Note: the PDK is modified. The flow below ran on ASAP7 with modified .lib files, in which the cells' delays, pin capacitances and power were randomly rescaled. The results are therefore not those of the original ASAP7. The other PDK files (.lef, .gds, wire RC) are unchanged.

### src/rtl/match_scoreboard_if.sv
// ---------------------------------------------------------------------------
// match_scoreboard_if
// Result/score bus between the match-result logic and the scoreboard.
//   master : drives result_valid, matchresult, new_game; observes the scores
//   slave  : the scoreboard; samples the strobe/code, drives the scores
// Signals:
//   result_valid  one-cycle strobe qualifying matchresult
//   matchresult   00 none/illegal, 01 draw, 10 p1 win, 11 p2 win
//   new_game      clears the current match
//   round/win/lose/draw  CNT_W-bit saturating counters
//   game_over     match finished
//   winner        00 undecided, 01 tie on round limit, 10 p1, 11 p2
//   score_event   pulse: a result was accepted
//   bad_result    pulse: strobe arrived with code 00
// ---------------------------------------------------------------------------
interface match_scoreboard_if #(
    parameter int unsigned CNT_W = 4
);
    logic             result_valid;
    logic [1:0]       matchresult;
    logic             new_game;
    logic [CNT_W-1:0] round;
    logic [CNT_W-1:0] win;
    logic [CNT_W-1:0] lose;
    logic [CNT_W-1:0] draw;
    logic             game_over;
    logic [1:0]       winner;
    logic             score_event;
    logic             bad_result;

    modport master (
        output result_valid, matchresult, new_game,
        input  round, win, lose, draw, game_over, winner, score_event, bad_result
    );

    modport slave (
        input  result_valid, matchresult, new_game,
        output round, win, lose, draw, game_over, winner, score_event, bad_result
    );
endinterface

### src/rtl/match_scoreboard.sv
// ---------------------------------------------------------------------------
// match_scoreboard
// Round/win/lose/draw scorekeeper for the two-player game. Counts results
// qualified by a strobe, ends the match on first-to-WIN_TARGET or on the
// MAX_ROUNDS limit (0 = unlimited), decodes the winner, saturates counters
// and restarts on new_game. All outputs are registered (1-cycle latency).
// Ports:
//   i_clk     system clock, rising edge
//   i_resetn  synchronous reset, active-high (1 = reset)
//   io_bus    match_scoreboard_if.slave (strobe/code/new_game in, scores out)
// ---------------------------------------------------------------------------
module match_scoreboard #(
    parameter int unsigned CNT_W      = 4,
    parameter int unsigned WIN_TARGET = 3,
    parameter int unsigned MAX_ROUNDS = 9
) (
    input logic               i_clk,
    input logic               i_resetn,
    match_scoreboard_if.slave io_bus
);

    localparam logic [CNT_W-1:0] CntMax   = '1;
    localparam logic [CNT_W-1:0] WinTgt   = CNT_W'(WIN_TARGET);
    localparam logic [CNT_W-1:0] RndLim   = CNT_W'(MAX_ROUNDS);
    localparam bit               RndLimEn = (MAX_ROUNDS != 0);

    typedef enum logic [0:0] {
        StPlay = 1'b0,
        StOver = 1'b1
    } state_e;

    state_e           r_state;
    state_e           w_state_next;

    logic [CNT_W-1:0] r_round;
    logic [CNT_W-1:0] r_win;
    logic [CNT_W-1:0] r_lose;
    logic [CNT_W-1:0] r_draw;
    logic [1:0]       r_winner;
    logic             r_score_event;
    logic             r_bad_result;

    logic [CNT_W-1:0] w_round_d;
    logic [CNT_W-1:0] w_win_d;
    logic [CNT_W-1:0] w_lose_d;
    logic [CNT_W-1:0] w_draw_d;
    logic [1:0]       w_winner_d;
    logic             w_score_event_d;
    logic             w_bad_result_d;

    logic             w_accept;
    logic             w_bad;
    logic [CNT_W-1:0] w_round_up;
    logic [CNT_W-1:0] w_win_up;
    logic [CNT_W-1:0] w_lose_up;
    logic [CNT_W-1:0] w_draw_up;
    logic             w_end_hit;
    logic [1:0]       w_end_winner;

    function automatic logic [CNT_W-1:0] sat_inc(input logic [CNT_W-1:0] v);
        return (v == CntMax) ? v : v + CNT_W'(1);
    endfunction

    // Result decode and post-update end-of-match evaluation.
    always_comb begin
        // new_game drops any simultaneous result.
        w_accept = (r_state == StPlay) && io_bus.result_valid &&
                   (io_bus.matchresult != 2'b00) && !io_bus.new_game;
        w_bad    = (r_state == StPlay) && io_bus.result_valid &&
                   (io_bus.matchresult == 2'b00) && !io_bus.new_game;

        w_round_up = sat_inc(r_round);
        w_win_up   = r_win;
        w_lose_up  = r_lose;
        w_draw_up  = r_draw;
        unique case (io_bus.matchresult)
            2'b01:   w_draw_up = sat_inc(r_draw);
            2'b10:   w_win_up  = sat_inc(r_win);
            2'b11:   w_lose_up = sat_inc(r_lose);
            default: ;
        endcase

        // First matching rule wins: p1 target, p2 target, round limit.
        w_end_hit    = 1'b0;
        w_end_winner = 2'b00;
        if (w_win_up == WinTgt) begin
            w_end_hit    = 1'b1;
            w_end_winner = 2'b10;
        end else if (w_lose_up == WinTgt) begin
            w_end_hit    = 1'b1;
            w_end_winner = 2'b11;
        end else if (RndLimEn && (w_round_up == RndLim)) begin
            w_end_hit = 1'b1;
            if (w_win_up > w_lose_up) begin
                w_end_winner = 2'b10;
            end else if (w_lose_up > w_win_up) begin
                w_end_winner = 2'b11;
            end else begin
                w_end_winner = 2'b01;
            end
        end
    end

    // State register.
    always_ff @(posedge i_clk) begin
        if (i_resetn) begin
            r_state <= StPlay;
        end else begin
            r_state <= w_state_next;
        end
    end

    // Next-state logic.
    always_comb begin
        w_state_next = r_state;
        if (io_bus.new_game) begin
            w_state_next = StPlay;
        end else if (w_accept && w_end_hit) begin
            w_state_next = StOver;
        end
    end

    // Next values of the registered outputs.
    always_comb begin
        w_round_d       = r_round;
        w_win_d         = r_win;
        w_lose_d        = r_lose;
        w_draw_d        = r_draw;
        w_winner_d      = r_winner;
        w_score_event_d = 1'b0;
        w_bad_result_d  = 1'b0;
        if (io_bus.new_game) begin
            w_round_d  = '0;
            w_win_d    = '0;
            w_lose_d   = '0;
            w_draw_d   = '0;
            w_winner_d = 2'b00;
        end else if (w_accept) begin
            w_round_d       = w_round_up;
            w_win_d         = w_win_up;
            w_lose_d        = w_lose_up;
            w_draw_d        = w_draw_up;
            w_score_event_d = 1'b1;
            if (w_end_hit) begin
                w_winner_d = w_end_winner;
            end
        end else if (w_bad) begin
            w_bad_result_d = 1'b1;
        end
    end

    always_ff @(posedge i_clk) begin
        if (i_resetn) begin
            r_round       <= '0;
            r_win         <= '0;
            r_lose        <= '0;
            r_draw        <= '0;
            r_winner      <= 2'b00;
            r_score_event <= 1'b0;
            r_bad_result  <= 1'b0;
        end else begin
            r_round       <= w_round_d;
            r_win         <= w_win_d;
            r_lose        <= w_lose_d;
            r_draw        <= w_draw_d;
            r_winner      <= w_winner_d;
            r_score_event <= w_score_event_d;
            r_bad_result  <= w_bad_result_d;
        end
    end

    assign io_bus.round       = r_round;
    assign io_bus.win         = r_win;
    assign io_bus.lose        = r_lose;
    assign io_bus.draw        = r_draw;
    assign io_bus.game_over   = (r_state == StOver);
    assign io_bus.winner      = r_winner;
    assign io_bus.score_event = r_score_event;
    assign io_bus.bad_result  = r_bad_result;

endmodule
### src/flat_wrapper.sv
// flat-port wrapper written by rule: the top's interface ports become plain ports
module match_scoreboard_flat 
#(
    parameter int unsigned CNT_W      = 4,
    parameter int unsigned WIN_TARGET = 3,
    parameter int unsigned MAX_ROUNDS = 9
)
  (i_clk, i_resetn, io_bus_result_valid, io_bus_matchresult, io_bus_new_game, io_bus_round, io_bus_win, io_bus_lose, io_bus_draw, io_bus_game_over, io_bus_winner, io_bus_score_event, io_bus_bad_result);
  match_scoreboard_if #(.CNT_W(CNT_W)) io_bus_i ();
  input logic i_clk;
  input logic i_resetn;
  input wire logic [$bits(io_bus_i.result_valid)-1:0] io_bus_result_valid;
  input wire logic [$bits(io_bus_i.matchresult)-1:0] io_bus_matchresult;
  input wire logic [$bits(io_bus_i.new_game)-1:0] io_bus_new_game;
  output wire logic [$bits(io_bus_i.round)-1:0] io_bus_round;
  output wire logic [$bits(io_bus_i.win)-1:0] io_bus_win;
  output wire logic [$bits(io_bus_i.lose)-1:0] io_bus_lose;
  output wire logic [$bits(io_bus_i.draw)-1:0] io_bus_draw;
  output wire logic [$bits(io_bus_i.game_over)-1:0] io_bus_game_over;
  output wire logic [$bits(io_bus_i.winner)-1:0] io_bus_winner;
  output wire logic [$bits(io_bus_i.score_event)-1:0] io_bus_score_event;
  output wire logic [$bits(io_bus_i.bad_result)-1:0] io_bus_bad_result;
  assign io_bus_i.result_valid = io_bus_result_valid;
  assign io_bus_i.matchresult = io_bus_matchresult;
  assign io_bus_i.new_game = io_bus_new_game;
  assign io_bus_round = io_bus_i.round;
  assign io_bus_win = io_bus_i.win;
  assign io_bus_lose = io_bus_i.lose;
  assign io_bus_draw = io_bus_i.draw;
  assign io_bus_game_over = io_bus_i.game_over;
  assign io_bus_winner = io_bus_i.winner;
  assign io_bus_score_event = io_bus_i.score_event;
  assign io_bus_bad_result = io_bus_i.bad_result;
  match_scoreboard #(.CNT_W(CNT_W), .WIN_TARGET(WIN_TARGET), .MAX_ROUNDS(MAX_ROUNDS)) u_core (.i_clk(i_clk), .i_resetn(i_resetn), .io_bus(io_bus_i));
endmodule
### config.mk
export PLATFORM = asap7
export DESIGN_NAME = match_scoreboard_flat
export DESIGN_NICKNAME = d
export VERILOG_FILES = /design/src/rtl/match_scoreboard_if.sv /design/src/rtl/match_scoreboard.sv /design/src/flat_wrapper.sv
export SDC_FILE = /design/constraint.sdc
export NUM_CORES = 1
export LEC_CHECK = 0
export ABC_CLOCK_PERIOD_IN_PS = 856
export BC_NLDM_LIB_FILES = /design/modified/asap7sc7p5t_AO_RVT_FF_nldm_211120.lib /design/modified/asap7sc7p5t_INVBUF_RVT_FF_nldm_220122.lib /design/modified/asap7sc7p5t_OA_RVT_FF_nldm_211120.lib /design/modified/asap7sc7p5t_SIMPLE_RVT_FF_nldm_211120.lib /design/modified/asap7sc7p5t_SEQ_RVT_FF_nldm_220123.lib
export BUFFER_PORTS_ARGS = -buffer_cell BUFx2_ASAP7_75t_R
export CORE_AREA = 1 1 7 7.2
export CORNER = BC
export DETAILED_ROUTE_END_ITERATION = 8
export DIE_AREA = 0 0 8 8.2
export GPL_ROUTABILITY_DRIVEN = 0
export HOLD_SLACK_MARGIN = 3.0
export PLACE_DENSITY = 0.92
export SETUP_SLACK_MARGIN = 40.0
export SLEW_MARGIN = 20
export SYNTH_ARGS = -nofsm -noshare
export SYNTH_HDL_FRONTEND = slang
export SYNTH_SLANG_ARGS = --single-unit
### constraint.sdc
# times in ps, capacitances in fF
create_clock -name i_clk -period 856 [get_ports i_clk]
set_input_delay 171.2 -clock i_clk [delete_from_list [all_inputs] [get_ports i_clk]]
set_output_delay 171.2 -clock i_clk [all_outputs]
set_load 10 [all_outputs]
### asap7_excerpts/config.mk
# From asap7/config.mk (excerpt)
# A value set with ?= is a default, which the design's own settings replace.
export DONT_USE_CELLS          = *x1p*_ASAP7* *xp*_ASAP7*
export DONT_USE_CELLS          += SDF* ICG*
export PLACE_DENSITY ?= 0.60
export MIN_ROUTING_LAYER       ?= M2
export MIN_CLK_ROUTING_LAYER   ?= M4
export MAX_ROUTING_LAYER       ?= M7
### asap7_excerpts/tech.lef
# From asap7/lef/asap7_tech_1x_201209.lef (excerpt)
LAYER M2
  TYPE ROUTING ;
  DIRECTION HORIZONTAL ;
  WIDTH 0.018 ;
  PITCH 0.045 0.036 ;
END M2
LAYER M3
  TYPE ROUTING ;
  DIRECTION VERTICAL ;
  PITCH 0.036 ;
  WIDTH 0.018 ;
END M3
LAYER M4
  TYPE ROUTING ;
  DIRECTION HORIZONTAL ;
  PITCH 0.048 ;
  WIDTH 0.024 ;
END M4
LAYER M5
  TYPE ROUTING ;
  DIRECTION VERTICAL ;
  PITCH 0.048 ;
  WIDTH 0.024 ;
END M5
LAYER M6
  TYPE ROUTING ;
  DIRECTION HORIZONTAL ;
  PITCH 0.064 ;
  WIDTH 0.032 ;
END M6
LAYER M7
  TYPE ROUTING ;
  DIRECTION VERTICAL ;
  PITCH 0.064 ;
  WIDTH 0.032 ;
  TYPE ROUTING ;
  DIRECTION VERTICAL ;
END M7
# From asap7/lef/asap7sc7p5t_28_R_1x_220121a.lef (excerpt)
SITE asap7sc7p5t
  CLASS CORE ;
  SIZE 0.054 BY 0.270 ;
END asap7sc7p5t
### asap7_excerpts/setRC.tcl
# From asap7/setRC.tcl (excerpt)
# Resistance in kohm and capacitance in fF, per um of wire. Final timing uses extracted values instead.
set_layer_rc -layer M2 -resistance 4.62311E-02 -capacitance 1.84542E-01
set_layer_rc -layer M3 -resistance 3.63251E-02 -capacitance 1.53955E-01
set_layer_rc -layer M4 -resistance 2.03083E-02 -capacitance 1.89434E-01
set_layer_rc -layer M5 -resistance 1.93005E-02 -capacitance 1.71593E-01
set_layer_rc -layer M6 -resistance 1.18619E-02 -capacitance 1.76146E-01
set_layer_rc -layer M7 -resistance 1.25311E-02 -capacitance 1.47030E-01
set_wire_rc -signal -resistance 3.23151E-02 -capacitance 1.73323E-01
set_wire_rc -clock -resistance 5.13971E-02 -capacitance 1.44549E-01
### asap7_excerpts/modified/cells.lib
/* modified .lib (not the original values) */
/* An excerpt, not the whole library; the values are the modified ones that the flow read. It holds,
   for a selection of cell families, the type with the most instances after synthesis (run 1). Some
   cells of the worst setup path after layout (run 1) are included. Delay tables are given for some
   arcs of that path, cut to the rows and columns near its slews and loads. The other tables are
   samples, cut to their first index points. All files have the units and conditions of the first.
   Everything else is left out. */
/* /design/modified/asap7sc7p5t_AO_RVT_FF_nldm_211120.lib (modified) */
library (asap7sc7p5t_AO_RVT_FF_nldm_211120) {
  delay_model : table_lookup;
  capacitive_load_unit (1,ff);
  leakage_power_unit : "1pW";
  time_unit : "1ps";
  voltage_unit : "1V";
  input_threshold_pct_fall : 50;
  input_threshold_pct_rise : 50;
  nom_voltage : 0.77;
  output_threshold_pct_fall : 50;
  output_threshold_pct_rise : 50;
  slew_lower_threshold_pct_fall : 10;
  slew_lower_threshold_pct_rise : 10;
  slew_upper_threshold_pct_fall : 90;
  slew_upper_threshold_pct_rise : 90;
  lu_table_template (delay_template_7x7_x1) {
    variable_1 : input_net_transition;
    variable_2 : total_output_net_capacitance;
  }
  cell (AO21x1_ASAP7_75t_R) {
    area : 0.08748;
    leakage_power () {
      value : 132.044;
    }
    pin (Y) {
      direction : output;
      function : "(A1 * A2) + (B)";
      max_capacitance : 46.08;
      timing () {
        related_pin : "A1";
        timing_sense : positive_unate;
        timing_type : combinational;
        cell_rise (delay_template_7x7_x1) {
          index_1 ("5, 10, 20");
          index_2 ("0.72, 1.44");
          values ( \
            "13.5361, 16.0332", \
            "14.4999, 17.0011", \
            "16.0956, 18.6426" \
          );
        }
      }
    }
    pin (A1) {
      direction : input;
      capacitance : 0.719209;
      rise_capacitance : 0.719209;
      fall_capacitance : 0.709453;
    }
    pin (A2) {
      direction : input;
      capacitance : 0.735641;
      rise_capacitance : 0.735641;
      fall_capacitance : 0.735441;
    }
    pin (B) {
      direction : input;
      capacitance : 0.735977;
      rise_capacitance : 0.727109;
      fall_capacitance : 0.735977;
    }
  }
}
/* /design/modified/asap7sc7p5t_INVBUF_RVT_FF_nldm_220122.lib (modified) */
library (asap7sc7p5t_INVBUF_RVT_FF_nldm_211120) {
  lu_table_template (delay_template_7x7_x1) {
    variable_1 : input_net_transition;
    variable_2 : total_output_net_capacitance;
  }
  power_lut_template (power_template_7x7_x1) {
    variable_1 : input_transition_time;
    variable_2 : total_output_net_capacitance;
  }
  cell (BUFx2_ASAP7_75t_R) {
    area : 0.0729;
    pin (Y) {
      direction : output;
      function : "A";
      max_capacitance : 92.16;
      timing () {
        related_pin : "A";
        timing_sense : positive_unate;
        timing_type : combinational;
        cell_rise (delay_template_7x7_x1) {
          index_1 ("40, 80");
          index_2 ("2.88, 5.76, 11.52");
          values ( \
            "37.3262, 43.938, 56.5467", \
            "45.2434, 52.0098, 64.5251" \
          );
        }
      }
    }
    pin (A) {
      direction : input;
      capacitance : 0.565501;
      rise_capacitance : 0.565501;
      fall_capacitance : 0.565172;
    }
  }
  cell (BUFx6f_ASAP7_75t_R) {
    area : 0.1458;
    leakage_power () {
      value : 349.646;
    }
    pin (Y) {
      direction : output;
      function : "A";
      max_capacitance : 184.32;
    }
    pin (A) {
      direction : input;
      capacitance : 1.3065;
      rise_capacitance : 1.3065;
      fall_capacitance : 1.30303;
    }
  }
  cell (INVx1_ASAP7_75t_R) {
    area : 0.04374;
    leakage_power () {
      value : 42.4011;
    }
    pin (Y) {
      direction : output;
      function : "!A";
      max_capacitance : 46.08;
      internal_power () {
        related_pin : "A";
        rise_power (power_template_7x7_x1) {
          index_1 ("5, 10");
          index_2 ("0.72, 1.44, 2.88");
          values ( \
            "0.099913, 0.102901, 0.105353", \
            "0.096199, 0.0979974, 0.0998176" \
          );
        }
      }
    }
    pin (A) {
      direction : input;
      capacitance : 0.786273;
      rise_capacitance : 0.78623;
      fall_capacitance : 0.786273;
    }
  }
  cell (INVx2_ASAP7_75t_R) {
    area : 0.05832;
    pin (Y) {
      direction : output;
      function : "!A";
      max_capacitance : 92.16;
      timing () {
        related_pin : "A";
        timing_sense : negative_unate;
        timing_type : combinational;
        cell_rise (delay_template_7x7_x1) {
          index_1 ("40, 80, 160, 320");
          index_2 ("2.88, 5.76");
          values ( \
            "25.8654, 36.607", \
            "34.8841, 49.1893", \
            "47.4011, 66.7543", \
            "66.0972, 91.1284" \
          );
        }
      }
    }
    pin (A) {
      direction : input;
      capacitance : 1.51852;
      rise_capacitance : 1.51741;
      fall_capacitance : 1.51852;
    }
  }
}
/* /design/modified/asap7sc7p5t_OA_RVT_FF_nldm_211120.lib (modified) */
library (asap7sc7p5t_OA_RVT_FF_nldm_211120) {
  lu_table_template (delay_template_7x7_x1) {
    variable_1 : input_net_transition;
    variable_2 : total_output_net_capacitance;
  }
  cell (OA21x2_ASAP7_75t_R) {
    area : 0.10206;
    leakage_power () {
      value : 157.463;
    }
    pin (Y) {
      direction : output;
      function : "(A1 * B) + (A2 * B)";
      max_capacitance : 92.16;
      timing () {
        related_pin : "A1";
        timing_sense : positive_unate;
        timing_type : combinational;
        cell_rise (delay_template_7x7_x1) {
          index_1 ("5, 10");
          index_2 ("1.44, 2.88");
          values ( \
            "24.3014, 28.2333", \
            "26.5721, 30.5049" \
          );
        }
      }
    }
    pin (A1) {
      direction : input;
      capacitance : 0.649275;
      rise_capacitance : 0.640626;
      fall_capacitance : 0.649275;
    }
    pin (A2) {
      direction : input;
      capacitance : 0.680915;
      rise_capacitance : 0.680915;
      fall_capacitance : 0.680842;
    }
    pin (B) {
      direction : input;
      capacitance : 0.668137;
      rise_capacitance : 0.668137;
      fall_capacitance : 0.660715;
    }
  }
}
/* /design/modified/asap7sc7p5t_SIMPLE_RVT_FF_nldm_211120.lib (modified) */
library (asap7sc7p5t_SIMPLE_RVT_FF_nldm_250407) {
  lu_table_template (delay_template_7x7) {
    variable_1 : input_net_transition;
    variable_2 : total_output_net_capacitance;
  }
  power_lut_template (power_template_7x7) {
    variable_1 : input_transition_time;
    variable_2 : total_output_net_capacitance;
  }
  cell (AND2x2_ASAP7_75t_R) {
    area : 0.08748;
    cell_leakage_power : 216.593;
    leakage_power () {
      value : 216.593;
    }
    pin (Y) {
      direction : output;
      function : "(A * B)";
      max_capacitance : 92.16;
      timing () {
        related_pin : "A";
        timing_sense : positive_unate;
        timing_type : combinational;
        cell_rise (delay_template_7x7) {
          index_1 ("5, 10, 20");
          index_2 ("1.44, 2.88");
          values ( \
            "24.6285, 28.8456", \
            "26.2723, 30.4854", \
            "29.2061, 33.4416" \
          );
        }
      }
    }
    pin (A) {
      direction : input;
      capacitance : 0.610769;
      rise_capacitance : 0.610769;
      fall_capacitance : 0.598575;
    }
    pin (B) {
      direction : input;
      capacitance : 0.623172;
      rise_capacitance : 0.62223;
      fall_capacitance : 0.623172;
    }
  }
  cell (MAJx2_ASAP7_75t_R) {
    area : 0.13122;
    cell_leakage_power : 172.098;
    leakage_power () {
      value : 172.098;
    }
    pin (Y) {
      direction : output;
      function : "(A * B) + (A * C) + (B * C)";
      max_capacitance : 92.16;
      timing () {
        related_pin : "A";
        timing_sense : positive_unate;
        timing_type : combinational;
        cell_rise (delay_template_7x7) {
          index_1 ("5, 10, 20");
          index_2 ("1.44, 2.88, 5.76");
          values ( \
            "27.4631, 31.712, 38.9807", \
            "29.85, 34.0923, 41.3433", \
            "34.5715, 38.8013, 46.0353" \
          );
        }
      }
    }
    pin (A) {
      direction : input;
      capacitance : 0.864717;
      rise_capacitance : 0.864717;
      fall_capacitance : 0.864316;
    }
    pin (B) {
      direction : input;
      capacitance : 1.63842;
      rise_capacitance : 1.62394;
      fall_capacitance : 1.63842;
    }
    pin (C) {
      direction : input;
      capacitance : 1.41095;
      rise_capacitance : 1.40761;
      fall_capacitance : 1.41095;
    }
  }
  cell (NAND2x1_ASAP7_75t_R) {
    area : 0.08748;
    cell_leakage_power : 122.678;
    leakage_power () {
      value : 122.678;
    }
    pin (Y) {
      direction : output;
      function : "(!A) + (!B)";
      max_capacitance : 46.08;
      timing () {
        related_pin : "A";
        timing_sense : negative_unate;
        timing_type : combinational;
        cell_rise (delay_template_7x7) {
          index_1 ("5, 10, 20");
          index_2 ("0.72, 1.44, 2.88");
          values ( \
            "8.45288, 10.6353, 14.8777", \
            "10.2394, 12.4349, 16.7062", \
            "13.4008, 16.0131, 20.4528" \
          );
        }
      }
    }
    pin (A) {
      direction : input;
      capacitance : 1.08977;
      rise_capacitance : 1.08977;
      fall_capacitance : 1.05576;
    }
    pin (B) {
      direction : input;
      capacitance : 1.09136;
      rise_capacitance : 1.08973;
      fall_capacitance : 1.09136;
    }
  }
  cell (NOR2x1_ASAP7_75t_R) {
    area : 0.08748;
    cell_leakage_power : 120.646;
    leakage_power () {
      value : 120.646;
    }
    pin (Y) {
      direction : output;
      function : "(!A * !B)";
      max_capacitance : 46.08;
      timing () {
        related_pin : "A";
        timing_sense : negative_unate;
        timing_type : combinational;
        cell_rise (delay_template_7x7) {
          index_1 ("5, 10");
          index_2 ("0.72, 1.44, 2.88");
          values ( \
            "10.6399, 13.6022, 19.3961", \
            "12.551, 15.6079, 21.4308" \
          );
        }
      }
      internal_power () {
        related_pin : "B";
        rise_power (power_template_7x7) {
          index_1 ("5, 10, 20");
          index_2 ("0.72, 1.44");
          values ( \
            "0.431255, 0.441221", \
            "0.420174, 0.428439", \
            "0.418216, 0.42241" \
          );
        }
      }
    }
    pin (A) {
      direction : input;
      capacitance : 1.1766;
      rise_capacitance : 1.13697;
      fall_capacitance : 1.1766;
    }
    pin (B) {
      direction : input;
      capacitance : 1.19253;
      rise_capacitance : 1.19253;
      fall_capacitance : 1.19041;
    }
  }
  cell (OR3x1_ASAP7_75t_R) {
    area : 0.08748;
    cell_leakage_power : 109.21;
    leakage_power () {
      value : 109.21;
    }
    pin (Y) {
      direction : output;
      function : "(A) + (B) + (C)";
      max_capacitance : 46.08;
      timing () {
        related_pin : "A";
        timing_sense : positive_unate;
        timing_type : combinational;
        cell_rise (delay_template_7x7) {
          index_1 ("5, 10, 20");
          index_2 ("0.72, 1.44, 2.88");
          values ( \
            "17.8741, 21.5983, 28.5788", \
            "20.392, 24.121, 31.1149", \
            "23.8313, 27.614, 34.7036" \
          );
        }
      }
    }
    pin (A) {
      direction : input;
      capacitance : 0.804045;
      rise_capacitance : 0.804045;
      fall_capacitance : 0.802534;
    }
    pin (B) {
      direction : input;
      capacitance : 0.75422;
      rise_capacitance : 0.739796;
      fall_capacitance : 0.75422;
    }
    pin (C) {
      direction : input;
      capacitance : 0.79491;
      rise_capacitance : 0.77879;
      fall_capacitance : 0.79491;
    }
  }
  cell (XNOR2x2_ASAP7_75t_R) {
    area : 0.16038;
    cell_leakage_power : 372.02;
    leakage_power () {
      value : 372.02;
    }
    pin (Y) {
      direction : output;
      function : "(A * B) + (!A * !B)";
      max_capacitance : 92.16;
      timing () {
        related_pin : "A";
        timing_sense : non_unate;
        timing_type : combinational;
        cell_rise (delay_template_7x7) {
          index_1 ("5, 10, 20");
          index_2 ("1.44, 2.88, 5.76");
          values ( \
            "32.1397, 35.6542, 41.9639", \
            "33.9306, 37.4534, 43.7568", \
            "37.065, 40.5833, 46.903" \
          );
        }
      }
    }
    pin (A) {
      direction : input;
      capacitance : 1.10388;
      rise_capacitance : 1.09735;
      fall_capacitance : 1.10388;
    }
    pin (B) {
      direction : input;
      capacitance : 1.03463;
      rise_capacitance : 1.03463;
      fall_capacitance : 0.936581;
    }
  }
}
/* /design/modified/asap7sc7p5t_SEQ_RVT_FF_nldm_220123.lib (modified) */
library (asap7sc7p5t_SEQ_RVT_FF_nldm_220123) {
  lu_table_template (delay_template_7x7) {
    variable_1 : input_net_transition;
    variable_2 : total_output_net_capacitance;
  }
  power_lut_template (passive_power_template_7x1) {
    variable_1 : input_transition_time;
  }
  cell (DFFHQNx1_ASAP7_75t_R) {
    area : 0.2916;
    leakage_power () {
      value : 284.819;
    }
    pin (QN) {
      direction : output;
      function : "IQN";
      max_capacitance : 46.08;
      timing () {
        related_pin : "CLK";
        timing_sense : non_unate;
        timing_type : rising_edge;
        cell_fall (delay_template_7x7) {
          index_1 ("40, 80");
          index_2 ("5.76, 11.52");
          values ( \
            "84.3646, 105.652", \
            "91.8217, 113.086" \
          );
        }
      }
    }
    pin (CLK) {
      direction : input;
      capacitance : 0.495909;
      rise_capacitance : 0.491577;
      fall_capacitance : 0.495909;
      internal_power () {
        when : "(!D * !QN)";
        fall_power (passive_power_template_7x1) {
          index_1 ("5, 10, 20");
          values ( \
            "0.59125, 0.586477, 0.58223" \
          );
        }
      }
    }
    pin (D) {
      direction : input;
      capacitance : 0.590282;
      rise_capacitance : 0.590282;
      fall_capacitance : 0.588293;
    }
    ff (IQN,IQNN) {
      clocked_on : "CLK";
      next_state : "!D";
    }
  }
}
Results with the modified .lib:
# Yosys cells after proc, flatten, opt, wreduce, memory -nomap -nowiden
# Cells that the tools add are included.
[word_totals]
reg_bits = 21
input_bits = 6
wordCells = 54
[classes]
addsub = 4
order_cmp = 2
n_eq_ne = 10
muxes = 15
bitwise = 2
reduce_logical = 13
[op_table]
columns = ["cell", "n"]
rows = [
  ["$eq 4x4->1 const B", 5],
  ["$mux 4", 5],
  ["$add 4x1->4 const B", 4],
  ["$mux 2", 5],
  ["$eq 4x2->1 const B", 2],
  ["$gt 4x4->1", 2],
  ["$logic_and 1x1->1", 6],
  ["$mux 1", 5],
  ["$eq 2x2->1 const B", 2],
  ["$reduce_and 3->1", 1],
  ["$reduce_or 3->1", 1],
  ["$eq 2x1->1 const B", 1],
  ["$logic_not 2->1", 1],
  ["$not 1->1", 2],
  ["$reduce_and 2->1", 1],
  ["$reduce_bool 2->1", 1],
  ["$reduce_or 2->1", 1],
  ["$logic_not 1->1", 1],
]

# Longest topological paths before layout
# Gate-level depths: netlist (run 1).
[logic_depth]
depth_word = 9
mapped_depth = 7

# Worst setup path before layout (run 1)
# No wires, ideal clock.
[synth_timing]
kind = "input-to-reg"
startpoint = "input port io_bus_matchresult[1]"
endpoint = "register u_core.r_winner[1] (netlist: u_core.io_bus.winner[1])"
setup_time_ps = 16.2
arrival_ps = 437.2
required_time_ps = 839.8
slack_ps = 402.6
stages = 7
path_buffers = 1
cell_sequence = "BUFx4f -> INVx2 -> OR5x1 -> OAI21x1 -> XNOR2x2 -> OR4x1 -> OA31x2"
[synth_between]
elab_chain_cells = 8
word_cells_on_any_way = 19
[synth_lines]
columns = ["item", "line", "text"]
rows = [
  ["start: declaration", "flat_wrapper.sv:13", "input wire logic [$bits(io_bus_i.matchresult)-1:0] io_bus_matchresult;"],
  ["$eq 2x2->1, on equally long branches", "n/a", ""],
  ["$mux 4", "match_scoreboard.sv:76", "unique case (io_bus.matchresult)"],
  ["$gt 4x4->1", "match_scoreboard.sv:96", "end else if (w_lose_up > w_win_up) begin"],
  ["$mux 2", "match_scoreboard.sv:96", ""],
  ["$mux 2", "match_scoreboard.sv:94", "if (w_win_up > w_lose_up) begin"],
  ["$mux 2", "match_scoreboard.sv:92", "end else if (RndLimEn && (w_round_up == RndLim)) begin"],
  ["$mux 2", "match_scoreboard.sv:89", "end else if (w_lose_up == WinTgt) begin"],
  ["$mux 2", "match_scoreboard.sv:86", "if (w_win_up == WinTgt) begin"],
  ["end signal: assignment", "match_scoreboard.sv:166", "r_winner <= w_winner_d;"],
  ["end: declaration", "match_scoreboard.sv:39", "logic [1:0] r_winner;"],
]
# Parallel ways exist; a longest one is shown, timed or not.
# A chain may end at the register's enable or synchronous reset.

# Final worst setup path (run 1)
[layout_timing]
startpoint = "register u_core.r_win[3] (netlist: u_core.io_bus.win[3])"
endpoint = "output port io_bus_win[3]"
[layout_rtl]
columns = ["item", "line", "text"]
rows = [
  ["start: declaration", "match_scoreboard.sv:36", "logic [CNT_W-1:0] r_win;"],
  ["start signal: assignment", "match_scoreboard.sv:163", "r_win <= w_win_d;"],
  ["end: declaration", "flat_wrapper.sv:16", "output wire logic [$bits(io_bus_i.win)-1:0] io_bus_win;"],
]
# No word-level cell between the ends.

# The excerpt's cells in the synthesized netlist (run 1)
[synth_cell_usage]
columns = ["lib_cell", "n", "total_area_um2"]
rows = [
  ["INVx1", 23, 1.006],
  ["DFFHQNx1", 21, 6.124],
  ["NOR2x1", 12, 1.050],
  ["AO21x1", 9, 0.787],
  ["OA21x2", 7, 0.714],
  ["OR3x1", 7, 0.612],
  ["BUFx6f", 6, 0.875],
  ["NAND2x1", 6, 0.525],
  ["AND2x2", 4, 0.350],
  ["BUFx2", 4, 0.292],
  ["MAJx2", 2, 0.262],
  ["INVx2", 2, 0.117],
  ["XNOR2x2", 1, 0.160],
  ["other types (24)", 59, 7.407],
  ["total", 163, 20.281],
]

# Cell delays on the worst setup path of the routed design (run 1)
# Loads are pin plus wire capacitance. Wire resistance can move a delay away from a plain table lookup.
[layout_path_start]
kind = "reg-to-output"
launch_clk_at_ps = 59.3
[layout_arcs]
columns = ["lib_cell", "pins", "edges", "wire_delay_in_ps", "in_slew_ps", "load_fF", "cell_delay_ps"]
rows = [
  ["DFFHQNx1", "CLK -> QN", "rise -> fall", 0.0, 46.3, 9.42, 98.4],
  ["INVx2", "A -> Y", "fall -> rise", 1.5, 84.3, 4.75, 44.7],
  ["BUFx2", "A -> Y", "rise -> rise", 0.1, 58.7, 10.12, 56.7],
]
[layout_capture]
arrival_ps = 261.8
required_time_ps = 684.8
slack_ps = 423.0

Results with the modified .lib:
==> summary.txt, run 1 <==
Final Cycle Share - 0.5059
Final setup viols - 0
Buffers on Ports - 26
Skew final - 4.514 ps
Nets - 189
Initial core utilization - 0.5748
Critical path required time - 685 ps
Mapped Area - 20.28 um2
CTS Root Buffer Type - BUFx2
Post-CTS Resized - 0
Total track usage - 0.07293
Hold Vio Cnt, Final - 0
DR vias - 1541
Wirelength, routed - 375 um
Syn Area/Cell - 0.1244 um2
Largest net degree at the start of global routing - 14
Worst Setup Path Type - flip-flop to output pin
First-pass DRT Iterations - 3
Drt first-iter violations - 31
Switching share of power - 0.3072
Hold Crit Class - flip-flop to flip-flop
Min Clock Period, post-route - 433.0 ps
Via-per-instance ratio - 6.819
Synthesis-to-finish area growth - 12.00%
Commonest cells after routing, fill and taps aside - 29 x BUFx2, 23 x INVx1, 21 x DFFHQNx1, 12 x NOR2x1, 9 x AO21x1
Latest clock arrival within the worst-skew pair - 60 ps
# IOs - 27
Netlist cell types - 37
CP Launch Type - flip-flop
RSZ-0062 raised after global routing - no
Gr ovfl total - 0
Core area - 35.28 um2
Commonest non-fill, non-tap cell in the layout - BUFx2
CP Capture Type - output pin
Outcome - finished clean
H-tree levels - 1
Maximum vdd drop - 0.8523 mV
Seq/Total Area, Yosys - 0.3019
Die footprint - 65.60 um2
Core Util, Final - 0.6438
Die height - 8.200 um
Post-DP HPWL - 302.5 um
DRC viols - 0
Die X - 8 um
Clk buf depth - 2
WP data arrival - 262 ps
Setup TNS - 0 ps
Maxcap violations - 0
Post-CTS Setup Inserts - 0
Antenna cells - 0
Slew Limit Fails - 0
CTS clk-pin slew, worst paths - 46 ps
CTS tree - done
Yosys Warn Count - 1
FMAX - 2.309 GHz
Cell Rows - 22
Internal Pwr Total - 0.00004324 W
Clk sinks - 21
Leakage power - 23.93 nW
Pwr dens - 2749 mW/mm2
Slew @ Worst Pin - 98.64 ps
Flops & latches, synth - 21
WL/cell - 1.659 um
Vias in the first global route - 1521
Synth Net Count - 169
Flop pwr share - 0.492
Net switching power - 0.00001918 W
Comb pwr share - 0.131
Filler cells - 187
Hold bufs inserted after CTS - 0
Share of cells above drive strength 1 - 0.3736
Critical-path maximum fanout - 8
Clock share of power - 0.376
Inserted Clock Buffers - 3
First-pass GRT wire length - 629 um
Max_slew headroom - 0.6917
Post-route ant nets - 0
Cells after Synth - 163
-- state kept, by name, summed over array words and instances (netlist names) --
name                       count
u_core.io_bus.score_event      1
u_core.io_bus.draw             4
u_core.io_bus.lose             4
u_core.io_bus.win              4
u_core.io_bus.round            4
u_core.io_bus.game_over        1
u_core.io_bus.bad_result       1
u_core.io_bus.winner           2
-- final cells by class --
type                            count  area, um2  area share
Inverter                           26      1.210     0.05327
Tap cell                           44      1.283     0.05648
Clock buffer                        4     0.5395     0.02375
Sequential cell                    21      6.124      0.2696
Timing Repair Buffer               26      1.895     0.08344
Multi-Input combinational cell    105      11.66      0.5135
-- Yosys cell counts --
cell type / n / area [um2]
INVx1: 23 / 1.006
DFFHQNx1: 21 / 6.124
NOR2x1: 12 / 1.050
AO21x1: 9 / 0.7873
AOI21x1: 8 / 0.9331
OA21x2: 7 / 0.7144
OR3x1: 7 / 0.6124
BUFx6f: 6 / 0.8748
NAND2x1: 6 / 0.5249
OR2x2: 5 / 0.4374
OR4x1: 5 / 0.5103
AND2x2: 4 / 0.3499
AND3x1: 4 / 0.3499
BUFx2: 4 / 0.2916
OA211x2: 4 / 0.4666
OAI21x1: 4 / 0.4666
AO32x1: 3 / 0.3499
OA31x2: 3 / 0.6561
OAI22x1: 3 / 0.4374
OR3x2: 3 / 0.3062
AND4x1: 2 / 0.2041
AO221x1: 2 / 0.2916
INVx2: 2 / 0.1166
MAJx2: 2 / 0.2624
OR5x1: 2 / 0.2333
AND3x2: 1 / 0.1021
AND3x4: 1 / 0.2041
AND5x1: 1 / 0.1166
AO211x2: 1 / 0.2333
AO31x2: 1 / 0.2333
AOI211x1: 1 / 0.1750
BUFx4f: 1 / 0.1166
INVx4: 1 / 0.08748
NAND3x1: 1 / 0.1604
OR2x6: 1 / 0.1750
XNOR2x2: 1 / 0.1604
XOR2x2: 1 / 0.1604
-- through the flow --
stage	hold slack [ps]	instance area [um2]	total power [W]	setup slack (ps)	std cells
after floorplan	50.84	20.28	0.00003910	402.6	163
after global placement	51.71	22.18	0.00003979	377.2	222
after detailed placement	52.86	22.18	0.00003992	371.5	222
after global routing	58.96	22.72	0.00006382	415.2	226
final	56.75	22.72	0.00006245	423.0	226
after CTS	56.72	22.72	0.00006238	425.4	226
-- worst max-delay path, stage by stage, from the launching register on --
cell and delay (ps):
DFFHQNx1 98, INVx2 45, BUFx2 57
-- worst paths after layout --
path | startpoint | endpoint | slack, ps | cells after the start
min | u_core.io_bus.draw[3]$_SDFFE_PP0P_ | u_core.io_bus.draw[3]$_SDFFE_PP0P_ | 57 | 1
max | u_core.io_bus.win[3]$_SDFFE_PP0P_ | io_bus_win[3] | 423 | 2
max reg2reg | u_core.io_bus.lose[0]$_SDFFE_PP0P_ | u_core.io_bus.winner[1]$_SDFFE_PP0P_ | 497 | 6
min reg2reg | u_core.io_bus.draw[3]$_SDFFE_PP0P_ | u_core.io_bus.draw[3]$_SDFFE_PP0P_ | 57 | 1
-- kinds of logic (layout without fill, tap and decap cells) --
logic type,count (synthesis),in the layout,share of synthesized area
buffers and inverters,37,56,0.1229
AO/OA/AOI/OAI,46,46,0.2832
flip-flops,21,21,0.3019
adder cells (fa/ha/maj),2,2,0.01294
XOR/XNOR,2,2,0.01582
AND/OR/NAND/NOR,55,55,0.2631
-- power groups by stage --
stage	Clock, W	Sequential, W	Combinational (W)
global placement	0	0.0000318	0.00000804
detailed placement	0	0.0000318	0.00000815
CTS	0.0000235	0.0000307	0.00000817
finish	0.0000235	0.0000307	0.00000821
floorplan	0	0.0000315	0.00000757
global route	0.0000245	0.0000308	0.00000851
-- layer usage --
metal  wire length, um  GRT usage  vias to the layer above
M1                   -          -                      600
M2                 126     0.1369                      824
M3                 195     0.1681                       96
M4                  34    0.01843                       21
M5                  18    0.02908                        0
M6                   0          0                        0
M7                   0          0                        -
(Power assumes the default switching activity.)
==> run 2: changes to the inputs <==
--- a/config.mk
+++ b/config.mk
@@ -5,16 +5,16 @@
 export SDC_FILE = /design/constraint.sdc
 export NUM_CORES = 1
 export LEC_CHECK = 0
-export ABC_CLOCK_PERIOD_IN_PS = 856
+export ABC_CLOCK_PERIOD_IN_PS = 430
 export BC_NLDM_LIB_FILES = /design/modified/asap7sc7p5t_AO_RVT_FF_nldm_211120.lib /design/modified/asap7sc7p5t_INVBUF_RVT_FF_nldm_220122.lib /design/modified/asap7sc7p5t_OA_RVT_FF_nldm_211120.lib /design/modified/asap7sc7p5t_SIMPLE_RVT_FF_nldm_211120.lib /design/modified/asap7sc7p5t_SEQ_RVT_FF_nldm_220123.lib
 export BUFFER_PORTS_ARGS = -buffer_cell BUFx2_ASAP7_75t_R
-export CORE_AREA = 1 1 7 7.2
+export CORE_AREA = 1 1 7.2 7.4
 export CORNER = BC
 export DETAILED_ROUTE_END_ITERATION = 8
-export DIE_AREA = 0 0 8 8.2
+export DIE_AREA = 0 0 8.2 8.4
 export GPL_ROUTABILITY_DRIVEN = 0
 export HOLD_SLACK_MARGIN = 3.0
-export PLACE_DENSITY = 0.92
+export PLACE_DENSITY = 0.88
 export SETUP_SLACK_MARGIN = 40.0
 export SLEW_MARGIN = 20
 export SYNTH_ARGS = -nofsm -noshare
==> constraint.sdc (replaced) <==
# times in ps, capacitances in fF
create_clock -name i_clk -period 430 [get_ports i_clk]
set_input_delay 86 -clock i_clk [delete_from_list [all_inputs] [get_ports i_clk]]
set_output_delay 86 -clock i_clk [all_outputs]
set_load 10 [all_outputs]
Results with the modified .lib:
==> run 2 against run 1 <==
Effect of this change: combinational power is 100% higher; largest power group unchanged; largest cell class unchanged; via count down 4.2%; highest routed layer unchanged; flip-flop and latch count unchanged; core utilization down 3.7 points.
==> summary.txt, run 2 (synthesized netlist as in run 1, its figures left out) <==
CTS clk-pin slew, worst paths - 47 ps (about the same)
CP Launch Type - flip-flop
DR WL M3 - 178 um (-8.7%)
Gr ovfl total - 0 (unchanged)
Die X - 8.200 um (+2.5%)
Drt first-iter violations - 26 (-16%)
Worst-case reg-to-reg path depth - 6 (unchanged)
First-pass DRT Iterations - 3 (unchanged)
Clk buf depth - 2 (unchanged)
Maxcap violations - 0 (unchanged)
Min Hold Slack - 55.64 ps (-1.101 ps)
DR vias - 1477 (-4.2%)
Total track usage - 0.06670 (-0.006232)
WP data arrival - 415 ps (+154 ps)
Pwr dens - 5335 mW/mm2 (+94%)
Via-per-instance ratio - 6.339 (-7.0%)
Die height - 8.400 um (+2.4%)
Placed cell area - 22.67 um2 (+2.2%)
Nets - 194 (+2.6%)
Hold Vio Cnt, Final - 0 (unchanged)
Largest net degree at the start of global routing - 14 (unchanged)
DRC viols - 0 (unchanged)
Core area - 38.23 um2 (+8.3%)
Initial core utilization - 0.5305 (-0.04428)
Maximum vdd drop - 1.726 mV (+100%)
Footprint of the multi-input gates - 11.66 um2 (unchanged)
Critical-path maximum fanout - 9 (+1)
Hold bufs inserted after CTS - 0 (unchanged)
Max_slew headroom - 0.6905 (-0.001261)
Commonest cells after routing, fill and taps aside - 29 x BUFx2, 23 x INVx1, 21 x DFFHQNx1, 12 x NOR2x1, 9 x AO21x1
FMAX - 2.823 GHz
Leakage power - 24.63 nW (+2.9%)
# IOs - 27 (unchanged)
Skew final - 6.439 ps (+1.925 ps)
CTS tree - done
Cell Rows - 23 (+4.5%)
Final setup viols - 0 (unchanged)
Antenna cells - 0 (unchanged)
WHS Path Cells - 1 (unchanged)
Min Clock Period, post-route - 354.2 ps
Latest clock arrival within the worst-skew pair - 60 ps (about the same)
Wirelength, routed - 359 um (-4.3%)
Setup TNS - 0 ps (unchanged)
Slew Limit Fails - 0 (unchanged)
Post-CTS Resized - 0 (unchanged)
H-tree levels - 1 (unchanged)
Buffers on Ports - 26 (unchanged)
Post-CTS Setup Inserts - 0 (unchanged)
Outcome - finished clean
First-pass GRT wire length - 585 um (-7.0%)
Final Cycle Share - 0.8237
Synthesis-to-finish area growth - 14.45%
RSZ-0062 raised after global routing - no
Critical path required time - 491 ps (-194 ps)
Highest Signal Layer - M5
Commonest non-fill, non-tap cell in the layout - BUFx2
Hold Crit Class - flip-flop to flip-flop
Filler cells - 224 (+20%)
Share of cells above drive strength 1 - 0.3904 (+0.01675)
Worst Setup Path Type - flip-flop to flip-flop
Vias in the first global route - 1402 (-7.8%)
Clk sinks - 21 (unchanged)
Sequential cell area - 6.124 um2 (unchanged)
M4 WL post-DR - 26 um (-24%)
Post-route cell area - 23.21 um2 (+2.2%)
Inserted Clock Buffers - 3 (unchanged)
M2 Routed Length - 137 um (+8.7%)
Post-route ant nets - 0 (unchanged)
Post-DP HPWL - 299.3 um (-1.1%)
CP Capture Type - flip-flop
WL/cell - 1.541 um (-7.1%)
Die footprint - 68.88 um2 (+5.0%)
Slew @ Worst Pin - 99.04 ps (+0.4037 ps)
CTS Root Buffer Type - BUFx2
[run 2: cell count changes in the layout (fill, tap and decap cells not counted), sizes merged]
cell | previous run | this run
BUF | 30 | 35
[run 2: path summary, 6_finish.rpt]
path         slack, ps                                from                                    to
min                 56  u_core.io_bus.draw[3]$_SDFFE_PP0P_    u_core.io_bus.draw[3]$_SDFFE_PP0P_
max                 76  u_core.io_bus.lose[0]$_SDFFE_PP0P_  u_core.io_bus.winner[1]$_SDFFE_PP0P_
max reg2reg         76  u_core.io_bus.lose[0]$_SDFFE_PP0P_  u_core.io_bus.winner[1]$_SDFFE_PP0P_
min reg2reg         56  u_core.io_bus.draw[3]$_SDFFE_PP0P_    u_core.io_bus.draw[3]$_SDFFE_PP0P_
[run 2: cell type report]
type / instances / share of cell area
sequential: 21 / 0.2638
timing repair buffer: 31 / 0.1005
inverter: 26 / 0.05214
multi-input combinational: 105 / 0.5025
clock buffer: 4 / 0.02324
tap: 46 / 0.05779
[run 2: per-layer routing]
metal,GRT usage,vias up
M1,-,610
M2,0.1316,784
M3,0.1428,63
M4,0.01981,20
M5,0.03101,0
M6,0,0
M7,0,-
[run 2: worst max-delay path, cell delays in order, from the launching register on]
cell and delay (ps):
DFFHQNx1 100, OR2x2 55, OR4x1 50, AND2x2 43, AND3x1 28, OR4x1 50
OA31x2 31
[run 2: stage by stage]
stage	cells	util	worst slack, ps	power [W]
6_report	233	0.6072	75.80	0.0001238
5_1_grt	233	0.6072	67.32	0.0001270
4_1_cts	233	0.6072	76.85	0.0001240
3_5_place_dp	229	0.5931	49.31	0.00008007
3_3_place_gp	229	0.5931	50.91	0.00007993
2_1_floorplan	163	-	47.39	0.00007780
[run 2: power breakdown]
part / internal (W) / leakage [nW] / total [W] / switching [W]
Clock: 0.0000212 / 0.612 / 0.0000458 / 0.0000247
Sequential: 0.0000602 / 6.54 / 0.0000612 / 0.000000953
Combinational: 0.00000511 / 17.5 / 0.0000168 / 0.0000117
Total: 0.0000865 / 24.6 / 0.000124 / 0.0000373
